===== src/rtl/divider_seq.sv =====
// Sequential unsigned divider: restoring shift-subtract, one quotient bit per clock.
// Result is {remainder, quotient}, matching the HI/LO layout of the multiplier.
module divider_seq #(
    parameter int          WIDTH = 32,
    parameter logic [5:0]  DIVU  = 6'b011011
) (
    input  logic               clk,
    input  logic               reset,
    input  logic [WIDTH-1:0]   dataA,
    input  logic [WIDTH-1:0]   dataB,
    input  logic [5:0]         Signal,
    output logic [2*WIDTH-1:0] dataOut,
    output logic               busy,
    output logic               done,
    output logic               div_zero
);
    localparam int CW = $clog2(WIDTH) + 1;

    typedef enum logic [1:0] {IDLE, RUN, DONE} state_t;

    state_t             state_q, state_d;
    logic [2*WIDTH-1:0] rq_q, rq_d;
    logic [WIDTH-1:0]   dvs_q, dvs_d;
    logic [CW-1:0]      cnt_q, cnt_d;
    logic               zflag_q, zflag_d;
    logic [2*WIDTH-1:0] dout_q, dout_d;
    logic               done_q, done_d;
    logic               dz_q, dz_d;

    // Partial remainder after the shift keeps the bit shifted out of rq,
    // so the compare against the divisor is one bit wider than the operands.
    logic [WIDTH:0]     t;
    logic [WIDTH:0]     diff;

    always_ff @(posedge clk) begin
        if (reset) begin
            state_q <= IDLE;
            rq_q    <= '0;
            dvs_q   <= '0;
            cnt_q   <= '0;
            zflag_q <= 1'b0;
            dout_q  <= '0;
            done_q  <= 1'b0;
            dz_q    <= 1'b0;
        end else begin
            state_q <= state_d;
            rq_q    <= rq_d;
            dvs_q   <= dvs_d;
            cnt_q   <= cnt_d;
            zflag_q <= zflag_d;
            dout_q  <= dout_d;
            done_q  <= done_d;
            dz_q    <= dz_d;
        end
    end

    always_comb begin
        state_d = state_q;
        rq_d    = rq_q;
        dvs_d   = dvs_q;
        cnt_d   = cnt_q;
        zflag_d = zflag_q;
        dout_d  = dout_q;
        done_d  = 1'b0;
        dz_d    = dz_q;
        t       = rq_q[2*WIDTH-1:WIDTH-1];
        diff    = t - {1'b0, dvs_q};

        case (state_q)
            IDLE: begin
                if (Signal == DIVU) begin
                    rq_d    = {{WIDTH{1'b0}}, dataA};
                    dvs_d   = dataB;
                    zflag_d = (dataB == '0);
                    cnt_d   = '0;
                    state_d = RUN;
                end
            end
            RUN: begin
                if (t >= {1'b0, dvs_q})
                    rq_d = {diff[WIDTH-1:0], rq_q[WIDTH-2:0], 1'b1};
                else
                    rq_d = {t[WIDTH-1:0], rq_q[WIDTH-2:0], 1'b0};
                cnt_d = cnt_q + CW'(1);
                if (cnt_q == CW'(WIDTH - 1))
                    state_d = DONE;
            end
            DONE: begin
                dout_d  = rq_q;
                done_d  = 1'b1;
                dz_d    = zflag_q;
                state_d = IDLE;
            end
            default: state_d = IDLE;
        endcase
    end

    assign dataOut  = dout_q;
    assign busy     = (state_q == RUN);
    assign done     = done_q;
    assign div_zero = dz_q;
endmodule


===== config.mk =====
export PLATFORM = ihp-sg13g2
export DESIGN_NAME = divider_seq
export DESIGN_NICKNAME = d
export VERILOG_FILES = /design/src/rtl/divider_seq.sv
export SDC_FILE = /design/constraint.sdc
export NUM_CORES = 1
export LEC_CHECK = 0
export ABC_AREA = 1
export BUFFER_PORTS_ARGS = -buffer_cell sg13g2_buf_2
export CAP_MARGIN = 30
export CELL_PAD_IN_SITES_DETAIL_PLACEMENT = 2
export CELL_PAD_IN_SITES_GLOBAL_PLACEMENT = 2
export CORE_MARGIN = 20
export CORE_UTILIZATION = 34
export DETAILED_ROUTE_END_ITERATION = 16
export GPL_TIMING_DRIVEN = 1
export HOLD_SLACK_MARGIN = 0.05
export MAX_ROUTING_LAYER = Metal4
export PLACE_DENSITY = 0.77
export RECOVER_POWER = 25
export SLEW_MARGIN = 20
export SYNTH_ARGS = -nofsm -noshare
export SYNTH_HDL_FRONTEND = slang
export SYNTH_SLANG_ARGS = --single-unit

===== constraint.sdc =====
create_clock -name clk -period 2.6 [get_ports clk]
set_clock_uncertainty 0.05 [all_clocks]
set_input_delay 0.39 -clock clk [delete_from_list [all_inputs] [get_ports clk]]
set_output_delay 0.39 -clock clk [all_outputs]
set_load 0.005 [all_outputs]

==> results of run 1 <==
-- sequential cells by signal, indices dropped and copies added, names as in the netlist --
name      flops
cnt_q         6
dataOut      64
div_zero      1
done          1
dvs_q        32
rq_q         64
state_q       2
zflag_q       1
-- critical path, delay by kind of cell (launching register included) --
family / cells / cell delay (ps)
AO/OA/AOI/OAI: 3 / 300
buffers and inverters: 5 / 540
flip-flops: 1 / 200
AND/OR/NAND/NOR: 32 / 2470
-- power by group through the flow --
stage / clock, mW / sequential [mW] / combinational (mW)
after floorplan: 0 / 3.64 / 0.285
after global placement: 0 / 3.64 / 0.445
after detailed placement: 0 / 3.64 / 0.459
after CTS: 2.81 / 3.61 / 0.668
after global routing: 3.03 / 3.61 / 0.924
final: 2.89 / 3.61 / 0.851
-- final timing paths --
check	end	slack (ps)
setup / recovery	rq_q[34]$_SDFFE_PP0P_	-1110
hold / removal	dvs_q[4]$_SDFFE_PP0P_	130
setup reg to reg	rq_q[34]$_SDFFE_PP0P_	-1110
hold reg to reg	dataOut[23]$_SDFFE_PP0P_	250
-- per-layer routing --
layer	GRT usage (%)	share of wire [%]	routed length [um]
Metal3	14.88	38	22220
Metal4	1.672	6.5	3871
Metal2	30.95	56	33100
Metal5	-	0	0
-- cell usage in the layout, fill, tap and decap left out --
cell type / Yosys / layout
a21o_1: 4 / 4
a21oi_1: 176 / 160
a21oi_2: 40 / 56
a22oi_1: 2 / 2
buf_1: 58 / 416
buf_16: 0 / 16
buf_2: 0 / 103
buf_4: 2 / 5
buf_8: 6 / 44
dfrbpq_1: 171 / 167
dfrbpq_2: 0 / 4
inv_1: 111 / 121
inv_2: 2 / 3
inv_4: 3 / 3
nand2_1: 117 / 110
nand2_2: 24 / 31
nand2b_1: 16 / 16
nand3_1: 22 / 22
nand3b_1: 5 / 5
nand4_1: 4 / 4
nor2_1: 91 / 90
nor2_2: 25 / 26
nor2b_1: 16 / 15
nor2b_2: 0 / 1
nor3_1: 7 / 7
nor4_1: 9 / 9
o21ai_1: 147 / 147
or4_1: 1 / 1
tiehi: 1 / 171
xnor2_1: 16 / 16
xor2_1: 11 / 11
-- timing repair --
item / in CTS / in global routing
pin swaps: 12 / 26
hold buffers: 0 / 0
setup buffers: 251 / 27
setup endpoints to repair: 33 / 33
gates resized for setup: 16 / 35
-- through the flow --
step	setup slack, ps	setup TNS (ps)	instances	hold slack, ps
finish	-1111	-34800	1786	131.9
global placement	-211.5	-6401	1488	235.3
CTS	-303.7	-8730	1794	120.6
global route	-1330	-42360	1786	98.04
detailed placement	-377.3	-11090	1488	235.1
floorplan	-49.05	-955.7	1257	211.1
-- cell usage after synthesis (all sizes together) --
cell,instances,area (um2)
a21oi,216,2177
dfrbpq,171,8377
o21ai,147,1334
nand2,141,1110
inv,116,651.4
nor2,116,932.6
buf,66,591.5
nand3,22,199.6
nand2b,16,145.2
nor2b,16,145.2
xnor2,16,232.2
xor2,11,159.7
nor4,9,97.98
nor3,7,63.50
nand3b,5,63.50
a21o,4,50.80
nand4,4,43.55
a22oi,2,21.70
or4,1,14.52
tiehi,1,7.258
-- final cells by class --
class,count,area [um2]
multi-input cells,733,6911
fillers,3206,24220
tie cells,171,1241
clock buffers,49,1504
repair buffers,535,4286
flip-flops and latches,171,8384
clock inverters,11,59.88
inverters,116,653.2
-- logic make-up (layout without fill, tap and decap cells) --
| kind of cell | Yosys count | count (layout) |
|---|---|---|
| and+or+nand+nor | 337 | 337 |
| xor gates and xnor gates | 27 | 27 |
| other | 1 | 171 |
| buffers and inverters | 182 | 711 |
| AOI/OAI and AO/OA | 369 | 369 |
| DFF | 171 | 171 |
==> results.md, run 1 <==
- Status: complete, but fails checks
- Failing checks: fanout limit, setup timing
- Crit path top cell by count: nand2_2
- GRT overflow: 0
- Pleak: about 1600 nW
- Critical path's slowest cell: dfrbpq_2
- Net Sw Power: 1.553 mW
- Synth cell types: 27
- Synthesized area per cell: 15.10 um2
- Endpoints failing setup: 33
- Final worst slack: -1111 ps
- Int Pwr: 5.796 mW
- Simple-gate portion of the synthesized area: between 10% and 20%
- Clock sink total: approximately 170
- Worst path required time: 2810 ps
- Power density over the cells: roughly 320 nW/um2
- Share of cells above drive strength 1: 16.35%
- Core Rows: 57
- Routed wire length: 59190 um
- Sw frac: around a fifth
- Final Instance Area: roughly 23000 um2
- First-pass GRT wire length: 86670 um
- Pins over their fanout limit: 1
- Area growth syn-to-layout: 40.33%
- Mux contribution to synthesized area: 0%
- Routability cong.: between 0.6 and 0.7
- Total power: approximately 7.4 mW
- Crit Path Class: flip-flop to flip-flop
- # Taps: 0
- Reg power frac: 49.1%
- Final hold vios: 0
- # IOs: ~140
- CTS root buffer: buf_8
- Crit start category: flip-flop
- Largest net degree at the start of global routing: 17
- Max-slew violation count: 0
- ANT nets after route: 0
- Setup repair after global routing missed its margin: yes
- Wire per inst: approximately 33 um
- VDD IR max: 0.01196 V
- Layout Utilization: about half
- Worst reg2reg startpoint: dvs_q[1]$_SDFFE_PP0P_
- Maximum clock frequency: roughly 270 MHz
- Hold_sp: dataB[4]
- Antenna cells: 0
- Arr. time, crit path: approximately 3900 ps
- Comb power frac: between 10% and 20%
- Worst min path class: input pin to flip-flop
- Worst slew pin tran: roughly 630 ps
- Vias/cell: a little under 6
- Max-Cap Viols: 0
- Synth warn: 1
- DP HPWL: around 32000 um
- Synthesized area: between 15000 and 20000 um2
- CTS buffer count: a little under 50
- Compound-Gate Fraction of Synth Area: 21.83%
- CTS tree: built
- CP peak stage delay: around 200 ps
- Clock-pin slew on the worst setup and hold paths: approximately 30 ps
- Part of the Yosys area used for sequential elements: a little over 50%
- Hold path depth: 3
- Initial Util: 34.74%
- Router iterations before antenna repair: 4
- CP Capture Type: flip-flop
- Worst-path fanout max: 7
- Clock latency on the worst-skew pair: 390 ps
- First DRT Iteration DRCs: 644
- Antenna violations before repair: 1
- R2R depth: 40
- Die height: about 260 um
- Final period utilization: 142.7%
- Die width: around 260 um
- Final nets: 1849
- H-Tree Depth: 5
- Yosys reg bits: between 150 and 200
- Xor/xnor cell area share of the yosys netlist: under 10%
- Port bufs: between 100 and 150
- Crit path from: dvs_q[1]$_SDFFE_PP0P_
- Placed cell area: between 15000 and 20000 um2
- Residual DRC count: 0
- Vias in the first global route: roughly 11k
- Routed via count: 10.34k
- Die area: ~67000 um2
- CTS Buffer Depth: 3
- All-Layer GR Usage: about 16%
- Core area: ~47000 um2
- Clock Power Share: around 39%
- Crit path time final: approximately 3700 ps
- Cells after Synth: ~1.1k
- Largest family of logic cells by synthesized area: compound AO/OA/AOI/OAI gates
- Rel. slew slack: approximately three quarters
No activity file was read; power rests on OpenSTA's default activity.
==> run 2, diff against run 1 <==
--- a/config.mk
+++ b/config.mk
@@ -18,6 +18,7 @@
 export MAX_ROUTING_LAYER = Metal4
 export PLACE_DENSITY = 0.77
 export RECOVER_POWER = 25
+export SKIP_CTS_REPAIR_TIMING = 1
 export SLEW_MARGIN = 20
 export SYNTH_ARGS = -nofsm -noshare
 export SYNTH_HDL_FRONTEND = slang
==> run 2 against run 1 <==
  * The run still ends with fanout limit, setup timing unresolved
  * Non-clock buffer count down 221
  * Count of clock-buffer cells in the layout unchanged
  * Critical endpoint is now rq_q[0]$_SDFFE_PP0P_
  * Utilization down 3.6 points
  * Clock power shrank 4%
  * Fmax increased by 25%
  * Total power down 6.5%
  * Largest cell class unchanged
  * Sequential power barely moved
  * Via count is 21% lower
  * Worst hold slack improved by 17 ps
  * First-iteration DRC count shrank 60%
==> results.md, run 2 (synthesized netlist as in run 1, its figures left out) <==
- Core area: 47260 um2 (unchanged)
- CTS root buffer: buf_8
- VDD IR max: 0.007908 V (-34%)
- CTS tree: built
- Final worst slack: -377.6 ps (+733.3 ps)
- Max-slew violation count: 0 (unchanged)
- Arr. time, crit path: 3170 ps (-750 ps)
- Crit Path Class: flip-flop to flip-flop
- Crit start category: flip-flop
- Vias/cell: 5.249 (-9.3%)
- Area growth syn-to-layout: 30.01%
- CTS Buffer Depth: 3 (unchanged)
- Final Instance Area: 21350 um2 (-7.3%)
- Worst min path class: input pin to flip-flop
- Largest net degree at the start of global routing: 17 (unchanged)
- Placed cell area: 19540 um2 (unchanged)
- Initial Util: 34.74% (unchanged)
- First DRT Iteration DRCs: 257 (-60%)
- Crit path time final: 2978 ps (-733.3 ps)
- Vias in the first global route: 9246 (-15%)
- Routed wire length: 40620 um (-31%)
- Share of cells above drive strength 1: 18.02% (+1.7 points)
- Final hold vios: 0 (unchanged)
- GRT overflow: 0 (unchanged)
- Router iterations before antenna repair: 4 (unchanged)
- Die area: 67470 um2 (unchanged)
- Rel. slew slack: 77.16% (+2.1 points)
- Core Rows: 57 (unchanged)
- Final period utilization: 114.5% (-28 points)
- Clock latency on the worst-skew pair: 380 ps (about the same)
- Status: complete, but fails checks
- First-pass GRT wire length: 63100 um (-27%)
- # Taps: 0 (unchanged)
- Worst path required time: 2790 ps (-20 ps)
- Worst slew pin tran: 572.7 ps (-52.80 ps)
- Setup repair after global routing missed its margin: yes
- Residual DRC count: 0 (unchanged)
- Antenna cells: 0 (unchanged)
- CTS buffer count: 49 (unchanged)
- Most common cell after layout, fill and taps aside: buf_1
- Final nets: 1628 (-12%)
- Wire per inst: 25.95 um (-22%)
- Antenna violations before repair: 0 (-1)
- Pleak: 1679 nW (+5.6%)
- Die height: 259.8 um (unchanged)
- Pre-CTS setup slack: -377.3 ps (unchanged)
- Failing checks: fanout limit, setup timing
- Routability cong.: 0.6942 (unchanged)
- CP peak stage delay: 190 ps (about the same)
- Power density over the cells: 322.1 nW/um2 (+0.94%)
- ANT nets after route: 0 (unchanged)
- Clock sink total: 171 (unchanged)
- Routed via count: 8214 (-21%)
- Most frequent cells in the layout: buf_1 (204), tiehi (171), dfrbpq_1 (167), a21oi_1 (162), o21ai_1 (147)
- Crit path top cell by count: nand2_2
- H-Tree Depth: 5 (unchanged)
- Critical path's top delay family: simple AND/OR/NAND/NOR gates
- # fillers: 3232 (+0.81%)
- Clock-pin slew on the worst setup and hold paths: 30 ps (about the same)
- Endpoints failing setup: 33 (unchanged)
- Critical path's slowest cell: dfrbpq_2
- Max-Cap Viols: 0 (unchanged)
- Port bufs: 138 (unchanged)
- Worst-path fanout max: 6 (-1)
- Maximum clock frequency: 335.8 MHz (+25%)
- Hold Slack: 149.1 ps (+17.21 ps)
- All-Layer GR Usage: 10.91% (-4.8 points)
- DP HPWL: 32100 um (unchanged)
- Pins over their fanout limit: 1 (unchanged)
- CP Capture Type: flip-flop
- Die width: 259.8 um (unchanged)
- # IOs: 139 (unchanged)
- Crit path buf inv count: 3 (-2)
[run 2: tightest hold or removal path: stages]
cell and delay [ps]:
buf_2 70, nand2_1 40, o21ai_1 40
[run 2: worst paths after layout]
| kind | slack (ps) | endpoint | cells past startpoint | from |
|---|---|---|---|---|
| hold reg to reg | 240 | cnt_q[1]$_SDFFE_PP0P_ | 2 | cnt_q[1]$_SDFFE_PP0P_ |
| setup / recovery | -380 | rq_q[0]$_SDFFE_PP0P_ | 39 | dvs_q[0]$_SDFFE_PP0P_ |
| hold / removal | 150 | dvs_q[18]$_SDFFE_PP0P_ | 3 | dataB[18] |
| setup reg to reg | -380 | rq_q[0]$_SDFFE_PP0P_ | 39 | dvs_q[0]$_SDFFE_PP0P_ |
[run 2: per-stage QoR]
step                      setup TNS, ps  std cells  utilization [%]  power (mW)
after global placement            -6401       1488            41.35       4.088
after global routing             -23390       1565            45.16       7.111
after CTS                        -11930       1548            44.65       6.889
after floorplan                  -955.7       1257                -       3.924
final                            -11000       1565            45.16       6.875
after detailed placement         -11090       1488            41.35       4.103
[run 2: layer usage]
metal	track usage (%)	routed length, um
Metal3	13.06	18550
Metal4	0	105
Metal5	-	0
Metal2	19.07	21960
[run 2: layout make-up]
class	count	area [um2]	share of cell area, %
clock buffers	49	1504	7.046
clock inverters	11	59.88	0.2805
tie cells	171	1241	5.814
inverters	116	656.8	3.077
repair buffers	314	2596	12.16
flip-flops and latches	171	8384	39.28
multi-input cells	733	6904	32.34
[run 2: report_power, final]
group	switching, mW	internal, mW
clock	0.923	1.84
combinational	0.300	0.200
sequential	0.0132	3.60
==> run 3, diff against run 2 <==
--- a/config.mk
+++ b/config.mk
@@ -10,6 +10,7 @@
 export CAP_MARGIN = 30
 export CELL_PAD_IN_SITES_DETAIL_PLACEMENT = 2
 export CELL_PAD_IN_SITES_GLOBAL_PLACEMENT = 2
+export CORE_ASPECT_RATIO = 0.75
 export CORE_MARGIN = 20
 export CORE_UTILIZATION = 34
 export DETAILED_ROUTE_END_ITERATION = 16
==> run 3 against run 2 <==
  * The flow still finishes with violations (fanout limit, setup timing)
  * Non-clock buffer count increased by 9
  * First-iteration DRC count increased by 1.9%
  * Global-route usage increased by 0.48 points
  * Design area decreased by 0.22%
  * Worst setup slack improved by 36 ps
==> results.md, run 3 (synthesized netlist as in run 1, its figures left out) <==
- Status: complete, but fails checks
- Failing checks: fanout limit, setup timing
- ANT nets after route: 0 (unchanged)
- Crit path time final: 2942 ps (-35.68 ps)
- CTS root buffer: buf_8
- Wire per inst: 26.90 um (+3.7%)
- CP Capture Type: flip-flop
- GRT overflow: 0 (unchanged)
- CTS buffer count: 49 (unchanged)
- Total power: 6.855 mW (-0.29%)
- Arr. time, crit path: 3140 ps (-30 ps)
- Worst slew pin tran: 606.5 ps (+33.81 ps)
- Die area: 67650 um2 (+0.27%)
- Final worst slack: -341.9 ps (+35.68 ps)
- Crit start category: flip-flop
- Largest net degree at the start of global routing: 17 (unchanged)
- Pre-CTS setup slack: -363.2 ps (+14.11 ps)
- Die height: 230.3 um (-11%)
- # Taps: 0 (unchanged)
- Routed wire length: 42350 um (+4.3%)
- Cell Count, Final, Fillers Out: 1574 (+0.58%)
- DP HPWL: 33510 um (+4.4%)
- Residual DRC count: 0 (unchanged)
- Core Rows: 49 (-14%)
- First-pass GRT wire length: 65440 um (+3.7%)
- Final Instance Area: 21300 um2 (-0.22%)
- Antenna cells: 0 (unchanged)
- Worst-path fanout max: 7 (+1)
- Initial Util: 34.98% (+0.24 points)
- Share of cells above drive strength 1: 16.26% (-1.8 points)
- Crit path top cell by count: nand2_2
- Critical path's slowest cell: dfrbpq_2
- Crit path buf inv count: 4 (+1)
- Pleak: 1658 nW (-1.2%)
- Clock latency on the worst-skew pair: 380 ps (about the same)
- Layout Utilization: 45.37% (+0.21 points)
- Critical path's top delay family: simple AND/OR/NAND/NOR gates
- Endpoints failing setup: 33 (unchanged)
- Final period utilization: 113.2% (-1.4 points)
- Setup repair after global routing missed its margin: yes
- # IOs: 139 (unchanged)
- Most common cell after layout, fill and taps aside: buf_1
- Placed cell area: 19630 um2 (+0.47%)
- Routed via count: 8429 (+2.6%)
- Worst min path class: input pin to flip-flop
- Router iterations before antenna repair: 4 (unchanged)
- CTS Buffer Depth: 3 (unchanged)
- Clock-pin slew on the worst setup and hold paths: 30 ps (about the same)
- Vias/cell: 5.355 (+2.0%)
- Maximum clock frequency: 339.9 MHz (+1.2%)
- CP peak stage delay: 210 ps (+20 ps)
- VDD IR max: 0.005010 V (-37%)
- First DRT Iteration DRCs: 262 (+1.9%)
- Routability cong.: 0.5796 (-17%)
- Max-slew violation count: 0 (unchanged)
- Hold Slack: 138.3 ps (-10.79 ps)
- Rel. slew slack: 75.81% (-1.3 points)
- H-Tree Depth: 5 (unchanged)
- CTS tree: built
- Final hold vios: 0 (unchanged)
- Clock sink total: 171 (unchanged)
- Worst path required time: 2790 ps (about the same)
- All-Layer GR Usage: 11.39% (+0.48 points)
- Power density over the cells: 321.9 nW/um2 (about the same)
- Pins over their fanout limit: 1 (unchanged)
- Port bufs: 138 (unchanged)
- Area growth syn-to-layout: 29.73%
- Core area: 46940 um2 (-0.68%)
- # placed instances: 1499 (+0.74%)
- Crit Path Class: flip-flop to flip-flop
- Most frequent cells in the layout: buf_1 (221), a21oi_1 (173), tiehi (171), dfrbpq_1 (169), o21ai_1 (147)
- Setup TNS: -10150 ps (+851.2 ps)
- Max-Cap Viols: 0 (unchanged)
- Die width: 293.7 um (+13%)
- Vias in the first global route: 9473 (+2.5%)
- Antenna violations before repair: 0 (unchanged)
- Final nets: 1637 (+0.55%)
-- run 3: cell count changes in the layout (fill, tap and decap cells not counted) --
| cell | before | now |
|---|---|---|
| inv_1 | 121 | 122 |
| nand2_1 | 108 | 112 |
| dfrbpq_2 | 4 | 2 |
| buf_4 | 3 | 7 |
| buf_8 | 40 | 37 |
| buf_1 | 204 | 221 |
| inv_8 | 0 | 1 |
| nand2_2 | 33 | 29 |
| inv_4 | 4 | 2 |
| a21oi_2 | 54 | 43 |
| buf_2 | 100 | 91 |
| dfrbpq_1 | 167 | 169 |
| a21oi_1 | 162 | 173 |
-- run 3: worst register-to-register path: cells and delay by family (launching register included) --
| family | cells | stage delay [ps] |
|---|---|---|
| and+or+nand+nor | 33 | 2100 |
| buffers and inverters | 4 | 280 |
| DFF | 1 | 210 |
| AOI/OAI and AO/OA | 3 | 160 |
-- run 3: report_power, final --
part / switching [mW] / internal [mW]
Clock: 0.911 / 1.84
Combinational: 0.303 / 0.189
Sequential: 0.0135 / 3.60
-- run 3: final timing paths --
path                               from                endpoint  slack, ps  cells after the start
hold / removal                dataB[13]  dvs_q[13]$_SDFFE_PP0P_        140                      3
setup / recovery  rq_q[32]$_SDFFE_PP0P_   rq_q[57]$_SDFFE_PP0P_       -340                     40
hold reg to reg   cnt_q[1]$_SDFFE_PP0P_   cnt_q[1]$_SDFFE_PP0P_        250                      2
setup reg to reg  rq_q[32]$_SDFFE_PP0P_   rq_q[57]$_SDFFE_PP0P_       -340                     40
-- run 3: layout make-up --
type | instances | area (um2)
Clock buffer | 49 | 1504
Tie cell | 171 | 1241
Multi-Input combinational cell | 733 | 6829
Clock inverter | 11 | 59.88
Sequential cell | 171 | 8381
Inverter | 116 | 658.6
Fill cell | 3229 | 25640
Timing Repair Buffer | 323 | 2625
-- run 3: layer usage --
layer | global-route usage (%) | wire [um] | vias up
Metal1 | - | - | 4525
Metal2 | 20.36 | 23800 | 3845
Metal3 | 13.27 | 18340 | 59
Metal4 | 0 | 214 | 0
Metal5 | - | 0 | -
